The PDK used here is IHP SG13G2 with a modified .lib file: the timing, capacitance and power values were changed, while the .lef, .gds and wire RC files are unchanged. All results below are for the modified .lib, and differ from what the original PDK gives.

==> src/rtl/filt_pkg.sv <==
// Shared definitions for the lowpass filter output path.
package filt_pkg;

  localparam int SAMPLE_W = 16;

  // Serial transmitter states; explicit encoding keeps the legacy bit values.
  typedef enum logic [0:0] {
    IDLE  = 1'b0,
    SHIFT = 1'b1
  } tx_state_t;

endpackage

==> src/rtl/sample_fifo2.sv <==
// Two-entry first-in first-out buffer with occupancy count.
// Push is ignored when full and pop is ignored when empty.
module sample_fifo2
  import filt_pkg::*;
#(
  parameter int W = SAMPLE_W
) (
  input  logic         clk,
  input  logic         rst_n,
  input  logic         push,
  input  logic         pop,
  input  logic [W-1:0] din,
  output logic [W-1:0] dout,
  output logic [1:0]   count
);

  logic [W-1:0] head;
  logic [W-1:0] tail;
  logic         do_push;
  logic         do_pop;

  assign do_push = push && (count != 2'd2);
  assign do_pop  = pop && (count != 2'd0);
  assign dout    = head;

  // Head always holds the oldest word; tail only used when two are stored.
  always_ff @(posedge clk or negedge rst_n) begin
    if (!rst_n) begin
      head  <= '0;
      tail  <= '0;
      count <= '0;
    end else begin
      case ({do_push, do_pop})
        2'b10: begin
          if (count == 2'd0) head <= din;
          else               tail <= din;
          count <= count + 2'd1;
        end
        2'b01: begin
          head  <= tail;
          count <= count - 2'd1;
        end
        2'b11: begin
          // Simultaneous push/pop only happens with one word stored.
          head <= din;
        end
        default: ;
      endcase
    end
  end

endmodule

==> src/rtl/sample_serial_tx.sv <==
// Serial transmitter for filtered samples: buffers words in a 2-entry FIFO
// and shifts each one out MSB-first on sclk/sdata with a frame sync on the MSB.
module sample_serial_tx
  import filt_pkg::*;
#(
  parameter int DATA_W  = SAMPLE_W,
  parameter int CLK_DIV = 4
) (
  input  logic              clk,
  input  logic              rst_n,
  input  logic [DATA_W-1:0] s_data,
  input  logic              s_valid,
  output logic              s_ready,
  output logic              sclk,
  output logic              sdata,
  output logic              fs,
  output logic              busy
);

  localparam int DIV_W = (CLK_DIV > 1) ? $clog2(CLK_DIV) : 1;
  localparam int BC_W  = (DATA_W > 1) ? $clog2(DATA_W) : 1;

  tx_state_t         state;
  tx_state_t         state_nx;
  logic [DIV_W-1:0]  div;
  logic [BC_W-1:0]   bitcnt;
  logic [DATA_W-1:0] shreg;
  logic [DATA_W-1:0] fifo_dout;
  logic [1:0]        count;
  logic              fifo_ne;
  logic              push;
  logic              pop;
  logic              tick;
  logic              fall;
  logic              last_bit;
  logic              busy_nx;

  sample_fifo2 #(.W(DATA_W)) u_fifo (
    .clk   (clk),
    .rst_n (rst_n),
    .push  (push),
    .pop   (pop),
    .din   (s_data),
    .dout  (fifo_dout),
    .count (count)
  );

  assign fifo_ne  = (count != 2'd0);
  assign s_ready  = rst_n && (count != 2'd2);
  assign push     = s_valid && s_ready;
  assign tick     = (state == SHIFT) && (div == DIV_W'(CLK_DIV - 1));
  assign fall     = tick && sclk;
  assign last_bit = (bitcnt == BC_W'(DATA_W - 1));
  assign pop      = fifo_ne && ((state == IDLE) || (fall && last_bit));

  // Registered busy: a word landing in an idle FIFO only raises busy once it is
  // popped, while a push coinciding with the return to IDLE keeps busy high.
  assign busy_nx = (state_nx == SHIFT) || ((state == SHIFT) && push);

  // Next-state decode.
  always_comb begin
    state_nx = state;
    case (state)
      IDLE:    if (fifo_ne) state_nx = SHIFT;
      SHIFT:   if (fall && last_bit && !fifo_ne) state_nx = IDLE;
      default: state_nx = IDLE;
    endcase
  end

  // FSM, sclk divider, bit counter and shift register.
  always_ff @(posedge clk or negedge rst_n) begin
    if (!rst_n) begin
      state  <= IDLE;
      div    <= '0;
      bitcnt <= '0;
      shreg  <= '0;
      sclk   <= 1'b0;
      sdata  <= 1'b0;
      fs     <= 1'b0;
      busy   <= 1'b0;
    end else begin
      state <= state_nx;
      busy  <= busy_nx;
      case (state)
        IDLE: begin
          div  <= '0;
          sclk <= 1'b0;
          if (fifo_ne) begin
            shreg  <= fifo_dout;
            sdata  <= fifo_dout[DATA_W-1];
            fs     <= 1'b1;
            bitcnt <= '0;
          end else begin
            sdata <= 1'b0;
            fs    <= 1'b0;
          end
        end
        SHIFT: begin
          if (tick) begin
            div  <= '0;
            sclk <= ~sclk;
          end else begin
            div <= div + DIV_W'(1);
          end
          if (fall) begin
            if (!last_bit) begin
              shreg  <= shreg << 1;
              sdata  <= shreg[DATA_W-2];
              bitcnt <= bitcnt + BC_W'(1);
              fs     <= 1'b0;
            end else if (fifo_ne) begin
              shreg  <= fifo_dout;
              sdata  <= fifo_dout[DATA_W-1];
              bitcnt <= '0;
              fs     <= 1'b1;
            end else begin
              sdata  <= 1'b0;
              fs     <= 1'b0;
              bitcnt <= '0;
            end
          end
        end
        default: ;
      endcase
    end
  end

endmodule

==> config.mk <==
export PLATFORM = ihp-sg13g2
export DESIGN_NAME = sample_serial_tx
export DESIGN_NICKNAME = d
export VERILOG_FILES = /design/src/rtl/filt_pkg.sv /design/src/rtl/sample_fifo2.sv /design/src/rtl/sample_serial_tx.sv
export SDC_FILE = /design/constraint.sdc
export NUM_CORES = 1
export LEC_CHECK = 0
export ABC_CLOCK_PERIOD_IN_PS = 4850
export BUFFER_PORTS_ARGS = -buffer_cell sg13g2_buf_4
export CAP_MARGIN = 20
export CORE_ASPECT_RATIO = 0.7
export CORE_MARGIN = 35
export CORE_UTILIZATION = 45
export DETAILED_ROUTE_END_ITERATION = 7
export GPL_TIMING_DRIVEN = 0
export LIB_FILES = /design/modified/sg13g2_stdcell_typ_1p20V_25C.lib
export PLACE_DENSITY_LB_ADDON = 0.2
export SYNTH_ARGS = -nofsm -noshare
export SYNTH_HDL_FRONTEND = slang
export SYNTH_SLANG_ARGS = --single-unit
==> constraint.sdc <==
create_clock -name clk -period 4.85 [get_ports clk]
set_clock_uncertainty 0.05 [all_clocks]
set_input_delay 0.2425 -clock clk [delete_from_list [all_inputs] [get_ports clk]]
set_output_delay 0.2425 -clock clk [all_outputs]
set_load 0.01 [all_outputs]
==> ihp-sg13g2_excerpts/config.mk <==
# Some lines of ihp-sg13g2/config.mk
# A value set with ?= is a default, which the design's own settings replace.
export DONT_USE_CELLS += \
sg13g2_lgcp_1 \
sg13g2_sighold \
sg13g2_slgcp_1 \
sg13g2_dfrbp_2
export IO_PLACER_V ?= Metal2
export IO_PLACER_H ?= Metal3
export CORE_MARGIN ?= 17.5
export PLACE_DENSITY ?= 0.65
export MIN_ROUTING_LAYER    ?= Metal2
export MAX_ROUTING_LAYER    ?= Metal5
==> ihp-sg13g2_excerpts/tech.lef <==
# Some lines of ihp-sg13g2/lef/sg13g2_tech.lef
LAYER Metal2
  TYPE ROUTING ;
  DIRECTION VERTICAL ;
  PITCH 0.48 ;
  WIDTH 0.20 ;
END Metal2
LAYER Metal3
  TYPE ROUTING ;
  DIRECTION HORIZONTAL ;
  PITCH 0.42 ;
  WIDTH 0.20 ;
END Metal3
LAYER Metal4
  TYPE ROUTING ;
  DIRECTION VERTICAL ;
  PITCH 0.48 ;
  WIDTH 0.20 ;
END Metal4
LAYER Metal5
  TYPE ROUTING ;
  DIRECTION HORIZONTAL ;
  PITCH 0.42 ;
  WIDTH 0.20 ;
END Metal5
# Some lines of ihp-sg13g2/lef/sg13g2_stdcell.lef
SITE CoreSite
  CLASS CORE ;
  SIZE 0.48 BY 3.78 ;
END CoreSite
==> ihp-sg13g2_excerpts/setRC.tcl <==
# Some lines of ihp-sg13g2/setRC.tcl
# Resistance in kohm and capacitance in pF, per um of wire. Final timing uses extracted values instead.
set_layer_rc -layer Metal2 -resistance 2.53519E-03 -capacitance 1.69121E-04
set_layer_rc -layer Metal3 -resistance 1.54329E-03 -capacitance 1.82832E-04
set_layer_rc -layer Metal4 -resistance 6.31424E-04 -capacitance 1.66454E-04
set_layer_rc -layer Metal5 -resistance 6.84051E-04 -capacitance 8.57431E-05
set_wire_rc -signal -resistance 2.07259E-03 -capacitance 1.73072E-04
set_wire_rc -clock -resistance 2.48603E-03 -capacitance 1.44812E-04
==> ihp-sg13g2_excerpts/modified/cells.lib <==
/* modified .lib (not the original values) */
/* An excerpt, not the whole library; the values are the modified ones that the flow read. Cells:
   for some kinds of gate, the type with the most instances after synthesis (run 1). It also covers
   part of the worst setup path after synthesis (run 1). Delay tables are given for some arcs of
   that path, cut to the rows and columns near its slews and loads. Where several tables fit an
   arc's edges, the slowest sets its delay; tables that set no delay on this path are left out.
   Further tables are examples, with their first few index points only. Everything else is left out.
   */
/* /design/modified/sg13g2_stdcell_typ_1p20V_25C.lib (modified) */
library (sg13g2_stdcell_typ_1p20V_25C) {
  delay_model : table_lookup;
  capacitive_load_unit (1,pf);
  leakage_power_unit : "1pW";
  time_unit : "1ns";
  voltage_unit : "1V";
  nom_voltage : 1.2;
  power_lut_template (POWER_7x7ds1) {
    variable_1 : input_transition_time;
    variable_2 : total_output_net_capacitance;
  }
  lu_table_template (TIMING_DELAY_7x7ds1) {
    variable_1 : input_net_transition;
    variable_2 : total_output_net_capacitance;
  }
  power_lut_template (passive_POWER_7x1ds1) {
    variable_1 : input_transition_time;
  }
  cell (sg13g2_a221oi_1) {
    area : 14.5152;
    cell_leakage_power : 99.4493;
    pin (Y) {
      direction : "output";
      function : "!((A1*A2)+(B1*B2)+C1)";
      timing () {
        related_pin : "B2";
        timing_sense : negative_unate;
        timing_type : combinational;
        when : "(A1 * !A2 * B1 * !C1)";
        cell_rise (TIMING_DELAY_7x7ds1) {
          index_1 ("0.0186, 0.0966");
          index_2 ("0.001, 0.0234");
          values ( \
            "0.157784, 0.451143", \
            "0.200312, 0.496257" \
          );
        }
      }
      internal_power () {
        related_pin : "C1";
        rise_power (POWER_7x7ds1) {
          index_1 ("0.0186, 0.0966");
          index_2 ("0.001, 0.0234");
          values ( \
            "0.00250409, 0.00271404", \
            "0.00240781, 0.00255346" \
          );
        }
      }
    }
    pin (A1) {
      direction : "input";
      capacitance : 0.00284789;
    }
    pin (A2) {
      direction : "input";
      capacitance : 0.00288237;
    }
    pin (B1) {
      direction : "input";
      capacitance : 0.00280755;
    }
    pin (B2) {
      direction : "input";
      capacitance : 0.00289977;
    }
    pin (C1) {
      direction : "input";
      capacitance : 0.00274166;
    }
  }
  cell (sg13g2_and3_1) {
    area : 12.7008;
    cell_leakage_power : 90.9304;
    pin (X) {
      direction : "output";
      function : "(A*B*C)";
      timing () {
        related_pin : "A";
        timing_sense : positive_unate;
        timing_type : combinational;
        cell_rise (TIMING_DELAY_7x7ds1) {
          index_1 ("0.0186, 0.0966, 0.174");
          index_2 ("0.001, 0.0234");
          values ( \
            "0.0890014, 0.163853", \
            "0.120483, 0.19584", \
            "0.143401, 0.220277" \
          );
        }
      }
    }
    pin (A) {
      direction : "input";
      capacitance : 0.00357537;
    }
    pin (B) {
      direction : "input";
      capacitance : 0.00354532;
    }
    pin (C) {
      direction : "input";
      capacitance : 0.0035567;
    }
  }
  cell (sg13g2_buf_1) {
    area : 7.2576;
    cell_leakage_power : 61.7775;
    pin (X) {
      direction : "output";
      function : "A";
    }
    pin (A) {
      direction : "input";
      capacitance : 0.00251236;
    }
  }
  cell (sg13g2_buf_4) {
    area : 14.5152;
    pin (X) {
      direction : "output";
      function : "A";
      timing () {
        related_pin : "A";
        timing_sense : positive_unate;
        timing_type : combinational;
        cell_fall (TIMING_DELAY_7x7ds1) {
          index_1 ("0.0186, 0.0966, 0.174, 0.3294");
          index_2 ("0.001, 0.0936, 0.156");
          values ( \
            "0.057449, 0.116514, 0.149094", \
            "0.0918575, 0.151851, 0.184575", \
            "0.114563, 0.176475, 0.20917", \
            "0.146872, 0.213241, 0.246049" \
          );
        }
      }
    }
    pin (A) {
      direction : "input";
      capacitance : 0.00410939;
    }
  }
  cell (sg13g2_dfrbpq_1) {
    area : 48.9888;
    cell_leakage_power : 229.732;
    pin (Q) {
      direction : "output";
      function : "IQ";
      timing () {
        related_pin : "CLK";
        timing_sense : non_unate;
        timing_type : rising_edge;
        cell_rise (TIMING_DELAY_7x7ds1) {
          index_1 ("0.0186, 0.0966");
          index_2 ("0.001, 0.0234, 0.039");
          values ( \
            "0.211021, 0.299101, 0.357577", \
            "0.261742, 0.350598, 0.409231" \
          );
        }
      }
    }
    pin (CLK) {
      direction : "input";
      capacitance : 0.0026312;
      internal_power () {
        rise_power (passive_POWER_7x1ds1) {
          index_1 ("0.0186, 0.0966");
          values ( \
            "0.00662808, 0.0063963" \
          );
        }
      }
    }
    pin (D) {
      direction : "input";
      capacitance : 0.00134864;
    }
    pin (RESET_B) {
      direction : "input";
      capacitance : 0.00483233;
    }
    ff (IQ,IQN) {
      clear : "RESET_B'";
      clocked_on : "CLK";
      next_state : "D";
    }
  }
  cell (sg13g2_inv_1) {
    area : 5.4432;
    cell_leakage_power : 37.1719;
    pin (Y) {
      direction : "output";
      function : "!(A)";
      timing () {
        related_pin : "A";
        timing_sense : negative_unate;
        timing_type : combinational;
        cell_rise (TIMING_DELAY_7x7ds1) {
          index_1 ("0.0186, 0.0966, 0.174");
          index_2 ("0.001, 0.0234");
          values ( \
            "0.0255002, 0.105272", \
            "0.0493934, 0.15795", \
            "0.0613295, 0.199677" \
          );
        }
      }
    }
    pin (A) {
      direction : "input";
      capacitance : 0.00289612;
    }
  }
  cell (sg13g2_mux2_1) {
    area : 18.144;
    cell_leakage_power : 120.706;
    pin (X) {
      direction : "output";
      function : "(!S*A0)+(S*A1)";
      timing () {
        related_pin : "A0";
        timing_sense : positive_unate;
        timing_type : combinational;
        cell_rise (TIMING_DELAY_7x7ds1) {
          index_1 ("0.0186, 0.0966, 0.174");
          index_2 ("0.001, 0.0234");
          values ( \
            "0.0909821, 0.172309", \
            "0.13188, 0.213591", \
            "0.159711, 0.24245" \
          );
        }
      }
      internal_power () {
        related_pin : "S";
        rise_power (POWER_7x7ds1) {
          index_1 ("0.0186, 0.0966, 0.174");
          index_2 ("0.001, 0.0234");
          values ( \
            "0.00735218, 0.00766047", \
            "0.0072782, 0.00757085", \
            "0.00725293, 0.00748823" \
          );
        }
      }
    }
    pin (A0) {
      direction : "input";
      capacitance : 0.00294738;
    }
    pin (A1) {
      direction : "input";
      capacitance : 0.00305769;
    }
    pin (S) {
      direction : "input";
      capacitance : 0.00535333;
    }
  }
  cell (sg13g2_nand2_2) {
    area : 10.8864;
    pin (Y) {
      direction : "output";
      function : "!(A*B)";
      timing () {
        related_pin : "B";
        timing_sense : negative_unate;
        timing_type : combinational;
        cell_fall (TIMING_DELAY_7x7ds1) {
          index_1 ("0.3294, 0.6408");
          index_2 ("0.001, 0.0468, 0.078");
          values ( \
            "0.0935583, 0.271246, 0.35544", \
            "0.116789, 0.357894, 0.461264" \
          );
        }
      }
    }
    pin (A) {
      direction : "input";
      capacitance : 0.00732502;
    }
    pin (B) {
      direction : "input";
      capacitance : 0.0074842;
    }
  }
  cell (sg13g2_nand3_1) {
    area : 9.072;
    cell_leakage_power : 40.105;
    pin (Y) {
      direction : "output";
      function : "!(A*B*C)";
      timing () {
        related_pin : "A";
        timing_sense : negative_unate;
        timing_type : combinational;
        cell_fall (TIMING_DELAY_7x7ds1) {
          index_1 ("0.0966, 0.174, 0.3294");
          index_2 ("0.001, 0.0234");
          values ( \
            "0.07428, 0.232277", \
            "0.0916275, 0.269992", \
            "0.115716, 0.332991" \
          );
        }
      }
    }
    pin (A) {
      direction : "input";
      capacitance : 0.0037725;
    }
    pin (B) {
      direction : "input";
      capacitance : 0.00394243;
    }
    pin (C) {
      direction : "input";
      capacitance : 0.00390271;
    }
  }
  cell (sg13g2_nor2_1) {
    area : 7.2576;
    cell_leakage_power : 47.2664;
    pin (Y) {
      direction : "output";
      function : "!(A+B)";
      timing () {
        related_pin : "A";
        timing_sense : negative_unate;
        timing_type : combinational;
        cell_rise (TIMING_DELAY_7x7ds1) {
          index_1 ("0.0186, 0.0966, 0.174");
          index_2 ("0.001, 0.0234");
          values ( \
            "0.0587271, 0.242084", \
            "0.0918548, 0.285656", \
            "0.109855, 0.323674" \
          );
        }
      }
    }
    pin (A) {
      direction : "input";
      capacitance : 0.00380085;
    }
    pin (B) {
      direction : "input";
      capacitance : 0.00364882;
    }
  }
  cell (sg13g2_o21ai_1) {
    area : 9.072;
    cell_leakage_power : 117.775;
    pin (Y) {
      direction : "output";
      function : "!((A1+A2)*B1)";
      timing () {
        related_pin : "A1";
        timing_sense : negative_unate;
        timing_type : combinational;
        cell_rise (TIMING_DELAY_7x7ds1) {
          index_1 ("0.174, 0.3294");
          index_2 ("0.001, 0.0234");
          values ( \
            "0.162854, 0.405784", \
            "0.200457, 0.478365" \
          );
        }
      }
    }
    pin (A1) {
      direction : "input";
      capacitance : 0.00421444;
    }
    pin (A2) {
      direction : "input";
      capacitance : 0.00417575;
    }
    pin (B1) {
      direction : "input";
      capacitance : 0.00401204;
    }
  }
  cell (sg13g2_or2_1) {
    area : 9.072;
    cell_leakage_power : 67.788;
    pin (X) {
      direction : "output";
      function : "(A+B)";
      timing () {
        related_pin : "A";
        timing_sense : positive_unate;
        timing_type : combinational;
        cell_rise (TIMING_DELAY_7x7ds1) {
          index_1 ("0.0186, 0.0966, 0.174");
          index_2 ("0.001, 0.0234");
          values ( \
            "0.06764, 0.146809", \
            "0.112236, 0.192034", \
            "0.140996, 0.221837" \
          );
        }
      }
    }
    pin (A) {
      direction : "input";
      capacitance : 0.00254281;
    }
    pin (B) {
      direction : "input";
      capacitance : 0.00236603;
    }
  }
  cell (sg13g2_xnor2_1) {
    area : 14.5152;
    cell_leakage_power : 163.604;
    pin (Y) {
      direction : "output";
      function : "!(A^B)";
      timing () {
        related_pin : "A";
        timing_sense : non_unate;
        timing_type : combinational;
        cell_rise (TIMING_DELAY_7x7ds1) {
          index_1 ("0.0186, 0.0966");
          index_2 ("0.001, 0.0234, 0.039");
          values ( \
            "0.069627, 0.238611, 0.353724", \
            "0.10488, 0.279786, 0.395365" \
          );
        }
      }
    }
    pin (A) {
      direction : "input";
      capacitance : 0.00792672;
    }
    pin (B) {
      direction : "input";
      capacitance : 0.00717452;
    }
  }
}
# results with the modified .lib
== After elaboration in Yosys (flattened, before gate mapping) ==
Index checks and enable logic that the tools add are counted.
Cells by class
  mux-type cells: 25
  $add $sub $neg: 4
  reduce and logical (&&, ||, !) cells: 20
  equal/unequal tests: 10
  bitwise logic cells: 3
Operator list (number)
  2-to-1 mux 16 bit: 4
  one-hot mux 16 bit (3 select lines): 1
  one-hot mux 16 bit (2 select lines): 1
  2-to-1 mux 4 bit: 3
  logical AND 1 bit: 10
  2-to-1 mux 1 bit: 8
  one-hot mux 1 bit (2 select lines): 4
  one-hot mux 2 bit (2 select lines): 2
  one-hot mux 4 bit (2 select lines): 1
  == test 2 bit, second input constant: 3
  inequality test 2 x 1 -> 1 bit, second input constant: 3
  AND reduction 2 bit: 3
  adder 2 x 1 -> 2 bit, second input constant: 2
  adder 4 x 1 -> 4 bit, second input constant: 1
  == test 4 bit, second input constant: 1
  inequality test 2 bit, second input constant: 2
  nonzero test 2 bit: 2
  inverter 1 bit: 3
  nonzero test 3 bit: 1
  == test 2 x 1 -> 1 bit, second input constant: 1
  zero test 2 bit: 1
  logical OR 1 bit: 2
  2-to-1 mux 2 bit: 1
  subtractor 2 x 1 -> 2 bit, second input constant: 1
  zero test 1 bit: 1
Storage, ports and cells
  output and inout bits: 5
  input bits: 19
  word-level logic and storage cells: 73
  register bits: 61

== Logic depth before layout (Yosys ltp) ==
Gate-level depths: netlist (run 1).
  depth in word-level cells: 10
  gate-level depth with buffers: 7
  mapped depth without buffers: 4

== Cells and area by module ==
Synthesis (run 1) repeated with hierarchy kept, for this count alone.
Second synthesis, totals
  cells, all modules: 236
  area total of the unflattened synthesis: 5093.0 sq um
By module, submodules not included
  sample_fifo2: times used 1, area each 2819.6 sq um, cells each 102, seq. area each 1665.6 sq um
  sample_serial_tx: times used 1, area each 2273.4 sq um, cells each 134, seq. area each 1273.7 sq um

== Least setup slack after synthesis (run 1) ==
No wires, ideal clock.
  path type: register -> register
  start: register sclk
  end: register u_fifo.head[10], in the netlist u_fifo.dout[10]
  data arrival time: 1.418 ns
  setup time: 0.204 ns
  period minus slack after synthesis: 1.672 ns
  path slack: 3.178 ns
  required time: 4.596 ns
  cell stages (with the launch flop): 6
  buffers on the path: 1
  cells stage by stage: dfrbpq_1 > nand3_1 > o21ai_1 > nand2_2 > buf_4 > a221oi_1
On the way
  longest elaborated chain between the ends: 8
  elaborated cells between the ends (all ways): 12
  those cells by class: eq/ne (4); mux (1); reduce/logical (7)
RTL lines
  start, declared: line sample_serial_tx.sv:14  | output logic sclk,
  start signal, assigned: line sample_serial_tx.sv:101  | sclk <= ~sclk;
  logical AND 1 bit (*): line sample_serial_tx.sv:52  | assign fall = tick && sclk;
  logical AND 1 bit (*): line sample_serial_tx.sv:54  | assign pop = fifo_ne && ((state == IDLE) || (fall && last_bit));
  logical OR 1 bit (*): line sample_serial_tx.sv:54
  logical AND 1 bit (*): line sample_serial_tx.sv:54
  logical AND 1 bit (*): line sample_fifo2.sv:23  | assign do_pop = pop && (count != 2'd0);
  == test 2 bit / == test 2 x 1 -> 1 bit (equally long branches): line sample_fifo2.sv:33  | case ({do_push, do_pop})
  inequality test 2 x 1 -> 1 bit (no source line) / nonzero test 3 bit (equally long branches)
  AND reduction 2 bit (no source line)
  end signal, assigned: line sample_fifo2.sv:35  | if (count == 2'd0) head <= din;
  end signal, assigned: line sample_fifo2.sv:40  | head <= tail;
  end signal, assigned: line sample_fifo2.sv:45  | head <= din;
  end, declared: line sample_fifo2.sv:17  | logic [W-1:0] head;
Every way passes the cells marked *; elsewhere a longest branch is shown, timed or not.
A chain may end at the register's enable or synchronous reset.

== Worst setup path in the final report (run 1) ==
  start: register div[0]
  end: register u_fifo.head[10], in the netlist u_fifo.dout[10]
On the way
  longest elaborated chain between the ends: 10
  elaborated cells between the ends (all ways): 14
  those cells by class: eq/ne (5); mux (1); reduce/logical (8)
RTL lines
  start, declared: line sample_serial_tx.sv:25  | logic [DIV_W-1:0] div;
  start signal, assigned: line sample_serial_tx.sv:103  | div <= div + DIV_W'(1);
  == test 2 bit (*): line sample_serial_tx.sv:51  | assign tick = (state == SHIFT) && (div == DIV_W'(CLK_DIV - 1));
  logical AND 1 bit (*): line sample_serial_tx.sv:51
  logical AND 1 bit (*): line sample_serial_tx.sv:52
  logical AND 1 bit (*): line sample_serial_tx.sv:54
  logical OR 1 bit (*): line sample_serial_tx.sv:54
  logical AND 1 bit (*): line sample_serial_tx.sv:54
  logical AND 1 bit (*): line sample_fifo2.sv:23
  == test 2 bit / == test 2 x 1 -> 1 bit (equally long branches): line sample_fifo2.sv:33
  inequality test 2 x 1 -> 1 bit (no source line) / nonzero test 3 bit (equally long branches)
  AND reduction 2 bit (no source line)
Marks and branches as above.

== The excerpt's cells in the synthesized netlist (run 1) ==
Instances and area
  dfrbpq_1: number 60, area 2939.3 sq um
  inv_1: number 46, area 250.4 sq um
  nor2_1: number 37, area 268.5 sq um
  a221oi_1: number 30, area 435.5 sq um
  mux2_1: number 17, area 308.4 sq um
  buf_1: number 14, area 101.6 sq um
  nand3_1: number 12, area 108.9 sq um
  o21ai_1: number 9, area 81.6 sq um
  xnor2_1: number 4, area 58.1 sq um
  and3_1: number 2, area 25.4 sq um
  buf_4: number 1, area 14.5 sq um
  nand2_2: number 1, area 10.9 sq um
  or2_1: number 1, area 9.1 sq um
  other types (13): number 40, area 415.5 sq um
  total: number 274, area 5027.7 sq um

== Slew, load and delay along the worst setup path after synthesis (run 1) ==
No wires, ideal clock.
Launch
  path type: register -> register
  launch clock arrival: 0.0000 ns
Arcs
  dfrbpq_1: arc CLK to Q, edges rise to rise, input transition 0.0000 ns, fanout 4, load 0.0256 pF, arc delay 0.2950 ns, arrival at the output 0.2950 ns
  nand3_1: arc A to Y, edges rise to fall, input transition 0.1510 ns, fanout 6, load 0.0230 pF, arc delay 0.2561 ns, arrival at the output 0.5511 ns
  o21ai_1: arc A1 to Y, edges fall to rise, input transition 0.2349 ns, fanout 4, load 0.0196 pF, arc delay 0.3901 ns, arrival at the output 0.9412 ns
  nand2_2: arc B to Y, edges rise to fall, input transition 0.3419 ns, fanout 8, load 0.0238 pF, arc delay 0.1844 ns, arrival at the output 1.1255 ns
  buf_4: arc A to X, edges fall to fall, input transition 0.1282 ns, fanout 10, load 0.0293 pF, arc delay 0.1197 ns, arrival at the output 1.2452 ns
  a221oi_1: arc B2 to Y, edges fall to rise, input transition 0.0372 ns, fanout 1, load 0.0013 pF, arc delay 0.1724 ns, arrival at the output 1.4176 ns
End of the path
  data arrival time: 1.4176 ns
  required time: 4.5956 ns
  path slack: 3.1780 ns

# results with the modified .lib
==> results.toml, run 1 <==
[synth]
synth_area_per_cell_um2 = 18.35
ys_types = 26
synth_seq_cells = 60
synth_cells = 274
yosys.area.top_type = "dfrbpq_1"
synth.yosys.seq_area_share = 0.5846
synth_ff_type = "dfrbpq_1"
synth_area_mm2 = 0.005028
synth.area.top_cells = "dfrbpq_1 58%, a221oi_1 8.7%, mux2_1 6.1%"
synth_warnings = 1
synth_top_area_frac = 0.5846
syn_nets = 293

[sta]
fmax_mhz = 457.3
rsz0062_at_grt = "no"
slew_headroom = 0.7925
period_share = 0.4509
drv_fanout = 1
hold_violations = 0
tightest_slew_ns = 0.5202
final_max_slew_viol_count = 0
fin_crit_ns = 2.187
tns_ns = 0
final-setup-viol-count = 0

[flow_run]
maxCapViolCount = 0

[clock_tree]
clock-sinks = 60
htreeDepth = 4
ctsResizeCount = 0
clk_pin_slew_ns = 0.03
root_buffer = "buf_4"
cts_buffer_depth = 2
post-cts-setup-buffer-count = 0
cts_tree = "done"
postCtsHoldBufs = 0
clkLatencyLatePin_ns = 0.31
cts_made_buffers = 17

[place]
dp.final_hpwl_mm = 6.989
globalplace.congestion = 0.4769
placedInstanceArea_mm2 = 0.005536
portBuffers = 23

[floorplan]
ios = 24
start_util = 0.4789
coreArea_mm2 = 0.01050
die_h_um = 158.4
dieArea_mm2 = 0.03111
die_x_um = 196.3
rows = 22
nWellTaps = 0

[power_and_ir_drop]
finalPower_mw = 1.041
p_per_area_mw_per_mm2 = 175.0
p_comb_frac = 0.178
clockPowerShare = 0.290
sw_frac_of_total = 0.2837
internal_power_uw = 745.5
p_leak_nw = 239.6
switchingPower_uw = 295.3
vdd_drop_max_mv = 1.893
sequentialPowerShare = 0.532

[route]
drc = 0
drt_iter0_drc = 120
drt-total-wl_mm = 9.004
routed-via-count = 2079
avgRoutedWirePerCell_um = 26.33
vias_per_cell = 6.079
drtAntennaViolNets = 0
drtPass1Iterations = 4

[setup_path]
crit_path_end_kind = "flop"
start_kind = "flop"
worstSetupPathType = "flop to flop"
cp.required_ns = 4.90
path_cells = "nand3_1 > o21ai_1 > nand2_2 > buf_4 > buf_1 > a221oi_1"
crit_fanout = 8
max_stage_delay_ns = 0.51
critPathSlowestCell = "o21ai_1"
cp.arrival_ns = 2.24
crit_family = "compound AO/OA/AOI/OAI gates"
path_buf_inv = 2

[layout]
nets = 359
postLayoutCellArea_mm2 = 0.005949
num_antenna_cells = 0
n_fill_cell = 566
syn_to_final_growth_pct = 18.33
final_layout_size_suffix_gt1_frac = 0.1316

[global_routing]
antenna_found_initial = 0
grt_start_max_net_pins = 17
grt_pass1_wl_mm = 14.28
first_global_vias = 2280
grt-ovfl-total = 0
grt.total_usage = 0.04004

[run_status]
violations = "max-fanout violations"
outcome = "complete, but fails checks"

[min_path]
hp-class = "primary input to flop"
cell usage in the layout, fill, tap and decap left out, drive strengths merged:
master  instances
o21ai           9
and3            2
a21o            2
xnor2           4
nor3            3
and4            1
nand2           8
nand4           1
or2             1
nand3          12
dfrbpq         60
mux2           17
inv            50
buf            80
a21oi           3
xor2            2
a221oi         30
nor2b           1
nand2b          2
and2            1
nor4           16
nor2           37
kinds of logic after synthesis:
| family | Yosys count | synth area share |
|---|---|---|
| and+or+nand+nor | 85 | 0.1487 |
| DFF | 60 | 0.5846 |
| AOI/OAI and AO/OA | 44 | 0.1133 |
| buffers and inverters | 62 | 0.07470 |
| xor gates and xnor gates | 6 | 0.01732 |
| muxes | 17 | 0.06135 |
power by group through the flow:
stage               registers, mW  clock network (mW)  logic (mW)
floorplan                   0.544                   0       0.129
global placement            0.557                   0       0.173
detailed placement          0.557                   0       0.186
CTS                         0.554               0.308       0.187
global route                0.564               0.328       0.211
finish                      0.553               0.302       0.185
worst register-to-register path, stage delays in order, from the launching register on:
cell and delay [ns]:
dfrbpq_1 0.32, nand3_1 0.31, o21ai_1 0.51, nand2_2 0.30, buf_4 0.14, buf_1 0.13, a221oi_1 0.22
worst paths after layout:
path | from | to | slack [ns] | depth (start not counted)
setup / recovery | div[0] | u_fifo.dout[10] | 2.66 | 6
hold / removal | s_data[3] | u_fifo.tail[3] | 0.10 | 2
setup reg to reg | div[0] | u_fifo.dout[10] | 2.66 | 6
hold reg to reg | fs | fs | 0.37 | 2
max in group asynchronous | rst_n | u_fifo.dout[14] | 4.02 | 4
min in group asynchronous | rst_n | u_fifo.dout[2] | 0.23 | 2
routing by layer:
metal | GRT usage | wire length (µm) | up-vias
Metal2 | 0.08756 | 4520 | 912
Metal4 | 0 | 129 | 2
Metal5 | 0 | 7 | -
Metal3 | 0.07366 | 4346 | 29
Metal1 | - | - | 1136
final cells by class:
cell class | count | area [µm²] | share of cell area
Buffer | 16 | 125.2 | 0.02104
Clock buffer | 17 | 391.9 | 0.06587
Clock inverter | 4 | 21.77 | 0.003660
Inverter | 46 | 250.4 | 0.04209
Multi-Input combinational cell | 152 | 1713 | 0.2879
Sequential cell | 60 | 2939 | 0.4941
Timing Repair Buffer | 47 | 508.0 | 0.08539
Yosys cell counts, types with 2 or more instances:
cell type  number
and3_1          2
mux2_1         17
xor2_1          2
nor2_1         37
nand2b_1        2
a21o_1          2
a21oi_1         3
nor4_1         16
o21ai_1         9
inv_1          46
buf_1          14
dfrbpq_1       60
nand2_1         7
a221oi_1       30
xnor2_1         4
nand3_1        12
nor3_1          2
flip-flops by register name, indices dropped and copies added (netlist names):
name,flops
sclk,1
u_fifo.dout,16
u_fifo.count,2
shreg,15
bitcnt,4
div,2
u_fifo.tail,16
busy,1
state,1
fs,1
sdata,1
metrics by stage:
stage | setup slack, ns | util | std cells | hold slack (ns)
2_1_floorplan | 3.178 | - | 274 | 0.3235
3_3_place_gp | 2.585 | 0.5107 | 297 | 0.3432
3_5_place_dp | 2.500 | 0.5273 | 321 | 0.3541
4_1_cts | 2.617 | 0.5667 | 342 | 0.08346
5_1_grt | 2.399 | 0.5667 | 342 | 0.07505
6_report | 2.663 | 0.5667 | 342 | 0.1011
No activity file was read; power rests on OpenSTA's default activity.
==> run 2, diff against run 1 <==
--- a/config.mk
+++ b/config.mk
@@ -5,7 +5,7 @@
 export SDC_FILE = /design/constraint.sdc
 export NUM_CORES = 1
 export LEC_CHECK = 0
-export ABC_CLOCK_PERIOD_IN_PS = 4850
+export ABC_CLOCK_PERIOD_IN_PS = 2200
 export BUFFER_PORTS_ARGS = -buffer_cell sg13g2_buf_4
 export CAP_MARGIN = 20
 export CORE_ASPECT_RATIO = 0.7
==> constraint.sdc (replaced) <==
create_clock -name clk -period 2.2 [get_ports clk]
set_clock_uncertainty 0.05 [all_clocks]
set_input_delay 0.11 -clock clk [delete_from_list [all_inputs] [get_ports clk]]
set_output_delay 0.11 -clock clk [all_outputs]
set_load 0.01 [all_outputs]
# results with the modified .lib
==> run 2 against run 1 <==
Compared with the run above: the flow still finishes with violations (max-fanout violations); fmax increased by 9.2%; sequential power rose by 120%; register-to-register slack lost 2.5 ns; clock-buffer cell count unchanged; hold slack improved by 0.0056 ns; critical path type unchanged; critical endpoint is now u_fifo.tail[13]; largest power group unchanged.
==> results.toml, run 2 (synthesis gave the netlist of run 1 again) <==
[power_and_ir_drop]
clockPowerShare = 0.289
p_comb_frac = 0.183
sequentialPowerShare = 0.528
p_per_area_mw_per_mm2 = 370.2
switchingPower_uw = 654.0
p_leak_nw = 228.2
sw_frac_of_total = 0.2834
finalPower_mw = 2.308
vdd_drop_max_mv = 3.298
internal_power_mw = 1.654

[route]
drtPass1Iterations = 4
drc = 0
vias_per_cell = 5.978
drt-total-wl_mm = 9.220
drt_iter0_drc = 101
avgRoutedWirePerCell_um = 25.61
routed-via-count = 2152
drtAntennaViolNets = 0

[global_routing]
grt-ovfl-total = 0
grt.total_usage = 0.04059
grt_start_max_net_pins = 17
antenna_found_initial = 0
grt_use_metal4 = 0
use_metal3 = 0.07377
first_global_vias = 2331
use_metal2 = 0.08986
grt_busiest_layer = "Metal2"
grt_pass1_wl_mm = 14.52

[sta]
drv_fanout = 1
fin_ws_ns = 0.1977
hold_ws_ns = 0.1067
final-setup-viol-count = 0
fin_crit_ns = 2.002
hold_violations = 0
slew_headroom = 0.7956
fmax_mhz = 499.4
rsz0062_at_grt = "no"
period_share = 0.9101
tightest_slew_ns = 0.5126
final_max_slew_viol_count = 0

[run_status]
violations = "max-fanout violations"
outcome = "complete, but fails checks"

[clock_tree]
cts_made_buffers = 17
cts_buffer_depth = 2
clkLatencyLatePin_ns = 0.31
clk_pin_slew_ns = 0.03
cts_tree = "done"
root_buffer = "buf_4"
htreeDepth = 4
clock-sinks = 60

[floorplan]
die_x_um = 196.3
start_util = 0.4789
coreArea_mm2 = 0.01050
die_h_um = 158.4
nWellTaps = 0
ios = 24
dieArea_mm2 = 0.03111
rows = 22

[min_path]
hp-class = "primary input to asynchronous set/reset pin"

[setup_path]
cp.required_ns = 2.30
cpMostUsedCell = "buf_1"
max_stage_delay_ns = 0.35
worstSetupPathType = "flop to flop"
path_cells = "and4_1 > a21oi_2 > buf_1 > buf_1 > nand3_1 > buf_2 > buf_2 > buf_1 > mux2_1"
start_kind = "flop"
crit_fanout = 8
critPathSlowestCell = "dfrbpq_1"
cp.arrival_ns = 2.10
crit_path_end_kind = "flop"

[layout]
nets = 377
final_util = 0.5938
layout_common_cells = "60 x dfrbpq_1, 50 x inv_1, 38 x buf_1"
final_common_cell = "dfrbpq_1"
syn_to_final_growth_pct = 24.00
n_fill_cell = 546
final_layout_size_suffix_gt1_frac = 0.1361
postLayoutCellArea_mm2 = 0.006234
num_antenna_cells = 0

[place]
globalplace.congestion = 0.4769
place_ws_ns = -0.02441
placedInstanceArea_mm2 = 0.005536
portBuffers = 23
dp.final_hpwl_mm = 6.989

[flow_run]
maxCapViolCount = 0
==> run 2: cell types whose count changed in the layout (fill, tap and decap cells not counted), sizes merged <==
cell / change
dlygate4sd3: +16
buf: +2
==> run 2: cell type report <==
class,count,area [µm²],area share
plain buffers,16,127.0,0.02037
repair buffers,65,785.6,0.1260
inverters,46,250.4,0.04016
multi-input cells,152,1718,0.2756
flip-flops and latches,60,2939,0.4715
clock buffers,17,391.9,0.06286
clock inverters,4,21.77,0.003492
==> run 2: worst paths after layout <==
path,start,to,slack (ns),cells after the start
worst max-delay path,bitcnt[0],u_fifo.tail[13],0.20,9
worst max register to register,bitcnt[0],u_fifo.tail[13],0.20,9
min in group clk,s_valid,u_fifo.count[1],0.20,5
worst min-delay path,rst_n,u_fifo.dout[2],0.11,2
max in group asynchronous,rst_n,u_fifo.dout[14],1.49,4
worst min register to register,fs,fs,0.37,2
==> run 2: through the flow <==
| step | TNS, ns | cells |
|---|---|---|
| 2_1_floorplan | 0 | 274 |
| 3_3_place_gp | 0 | 297 |
| 3_5_place_dp | -0.1980 | 321 |
| 4_1_cts | 0 | 360 |
| 5_1_grt | 0 | 360 |
| 6_report | 0 | 360 |
==> run 2: power by group through the flow <==
stage	Combinational [mW]	Sequential [mW]	Clock, mW
CTS	0.424	1.22	0.680
global placement	0.380	1.23	0
floorplan	0.284	1.20	0
detailed placement	0.409	1.23	0
finish	0.423	1.22	0.666
global route	0.480	1.24	0.722
==> run 2: worst max-delay path: cells and delay by family (launching register included) <==
family	cells	cell delay, ns
buf+inv	5	0.74
flops	1	0.35
compound gates	1	0.13
mux	1	0.24
simple gates	2	0.32
==> run 2: repair_timing <==
action / 4_1_cts / 5_1_grt
hold buffers: 16 / 0
setup buffers: 2 / 0
hold endpoints to repair: 30 / 0
pin swaps: 1 / 0
setup endpoints to repair: 7 / 8
gates resized for setup: 0 / 3
==> run 2: layer usage <==
layer   wire length (µm)  up-vias
Metal5                 0        -
Metal4               226        0
Metal3              4321       31
Metal2              4672      946
Metal1                 -     1175
==> run 3, diff against run 2 <==
--- a/config.mk
+++ b/config.mk
@@ -8,10 +8,9 @@
 export ABC_CLOCK_PERIOD_IN_PS = 2200
 export BUFFER_PORTS_ARGS = -buffer_cell sg13g2_buf_4
 export CAP_MARGIN = 20
-export CORE_ASPECT_RATIO = 0.7
-export CORE_MARGIN = 35
 export CORE_UTILIZATION = 45
 export DETAILED_ROUTE_END_ITERATION = 7
+export GPL_ROUTABILITY_DRIVEN = 0
 export GPL_TIMING_DRIVEN = 0
 export LIB_FILES = /design/modified/sg13g2_stdcell_typ_1p20V_25C.lib
 export PLACE_DENSITY_LB_ADDON = 0.2
# results with the modified .lib
==> run 3 against run 2 <==
Compared with the run above: the run still ends with max-fanout violations unresolved; sequential share of layout area is essentially flat; sequential cell count is the same; routed wire length shrank 5.7%; non-clock buffer count is the same; critical path depth is the same; core utilization shrank 1.2 points; hold slack gained 0.069 ns; sequential power is essentially flat; clock-buffer cell count is the same; die area shrank 36%; critical endpoint is now u_fifo.tail[12].
==> results.toml, run 3 (synthesis gave the netlist of run 1 again) <==
[global_routing]
antenna_found_initial = 0
use_metal2 = 0.1776
grt-ovfl-total = 0
first_global_vias = 2353
grt.total_usage = 0.06791
grt_pass1_wl_mm = 14.57
grt_use_metal4 = 0
grt_start_max_net_pins = 17
grt_busiest_layer = "Metal2"
use_metal3 = 0.1029

[power_and_ir_drop]
vdd_drop_max_mv = 4.222
p_leak_nw = 242.9
p_per_area_mw_per_mm2 = 371.5

[run_status]
outcome = "complete, but fails checks"
violations = "max-fanout violations"

[clock_tree]
clock-sinks = 60
root_buffer = "buf_4"
clk_pin_slew_ns = 0.03
htreeDepth = 4
clkLatencyLatePin_ns = 0.32
cts_buffer_depth = 2
cts_tree = "done"
cts_made_buffers = 17

[route]
avgRoutedWirePerCell_um = 24.16
drtPass1Iterations = 4
drc = 0
vias_per_cell = 6.172
routed-via-count = 2222
drt-total-wl_mm = 8.696
drt_iter0_drc = 162
drtAntennaViolNets = 0

[floorplan]
ios = 24
start_util = 0.4686
rows = 27
nWellTaps = 0
die_h_um = 140.7
dieArea_mm2 = 0.01980
coreArea_mm2 = 0.01073
die_x_um = 140.7

[sta]
final-setup-viol-count = 0
fin_ws_ns = 0.2006
drv_fanout = 1
final_max_slew_viol_count = 0
fmax_mhz = 500.2
hold_violations = 0
tightest_slew_ns = 0.4593
period_share = 0.9088
slew_headroom = 0.8168
fin_crit_ns = 1.999

[min_path]
hp-class = "primary input to flop"

[layout]
nets = 377
layout_common_cells = "60 x dfrbpq_1, 50 x inv_1, 37 x buf_1, 37 x nor2_1, 30 x a221oi_1"
final_common_cell = "dfrbpq_1"
num_antenna_cells = 0
final_layout_size_suffix_gt1_frac = 0.1389
n_fill_cell = 554
postLayoutCellArea_mm2 = 0.006240
final_util = 0.5816
syn_to_final_growth_pct = 24.11

[place]
placedInstanceArea_mm2 = 0.005536
place_ws_ns = -0.4152
dp.final_hpwl_mm = 6.305
portBuffers = 23

[flow_run]
maxCapViolCount = 0

[setup_path]
cp.arrival_ns = 2.11
start_kind = "flop"
cp.required_ns = 2.31
crit_path_end_kind = "flop"
crit_fanout = 8
worstSetupPathType = "flop to flop"
[run 3: changes by cell type in the layout (fill, tap and decap cells not counted)]
cell and delta:
buf_2 +1, and3_2 -1, buf_1 -1, nand2_1 -1, nand2_2 +1, and3_1 +1
[run 3: through the flow]
step,std cells,hold slack (ns),setup TNS [ns],total power [mW]
after global placement,297,0.2851,0,1.609
after floorplan,274,0.1910,0,1.483
after detailed placement,321,0.2880,-8.224,1.638
final,360,0.1755,0,2.318
after CTS,360,0.1716,0,2.330
after global routing,360,0.2031,-0.002296,2.474
[run 3: per-layer routing]
metal   vias to the layer above  routed length, µm  share of wire
Metal5                        -                  0              0
Metal4                        0                374          0.043
Metal3                       61               3802           0.44
Metal2                      984               4519           0.52
Metal1                     1177                  -              -
[run 3: area by class of cell]
cell class                 instances  area [µm²]  area share
buffer                            16       127.0     0.02035
clock buffer                      17       391.9     0.06281
clock inverter                     4       21.77    0.003489
inverter                          46       250.4     0.04013
multi-input combinational        152        1722      0.2760
sequential                        60        2939      0.4711
timing repair buffer              65       787.5      0.1262
[run 3: final timing paths]
path / end / cells past startpoint / start / slack, ns
min: u_fifo.count[1] / 5 / s_valid / 0.18
min in group asynchronous: u_fifo.tail[3] / 3 / rst_n / 0.26
min reg2reg: fs / 2 / fs / 0.35
max in group asynchronous: shreg[12] / 5 / rst_n / 1.33
max: u_fifo.tail[12] / 9 / div[0] / 0.20
max reg2reg: u_fifo.tail[12] / 9 / div[0] / 0.20
[run 3: what timing repair did]
action	CTS	global route
endpoints found under the setup margin	16	17
hold buffers	16	0
gates resized for setup	1	3
setup buffers	2	0
pin swaps	1	0
hold endpoints to repair	32	0
[run 3: power by group]
group	internal [mW]	switching, mW	total [mW]
Combinational	0.179	0.243	0.423
Sequential	1.11	0.111	1.23
Clock	0.360	0.310	0.671
[run 3: critical path, stage by stage, from the launching register on]
cell and delay [ns]:
dfrbpq_1 0.32, and3_1 0.25, a21oi_2 0.17, buf_1 0.12, buf_1 0.15, nand3_1 0.08
buf_2 0.15, buf_2 0.11, buf_1 0.20, mux2_1 0.24
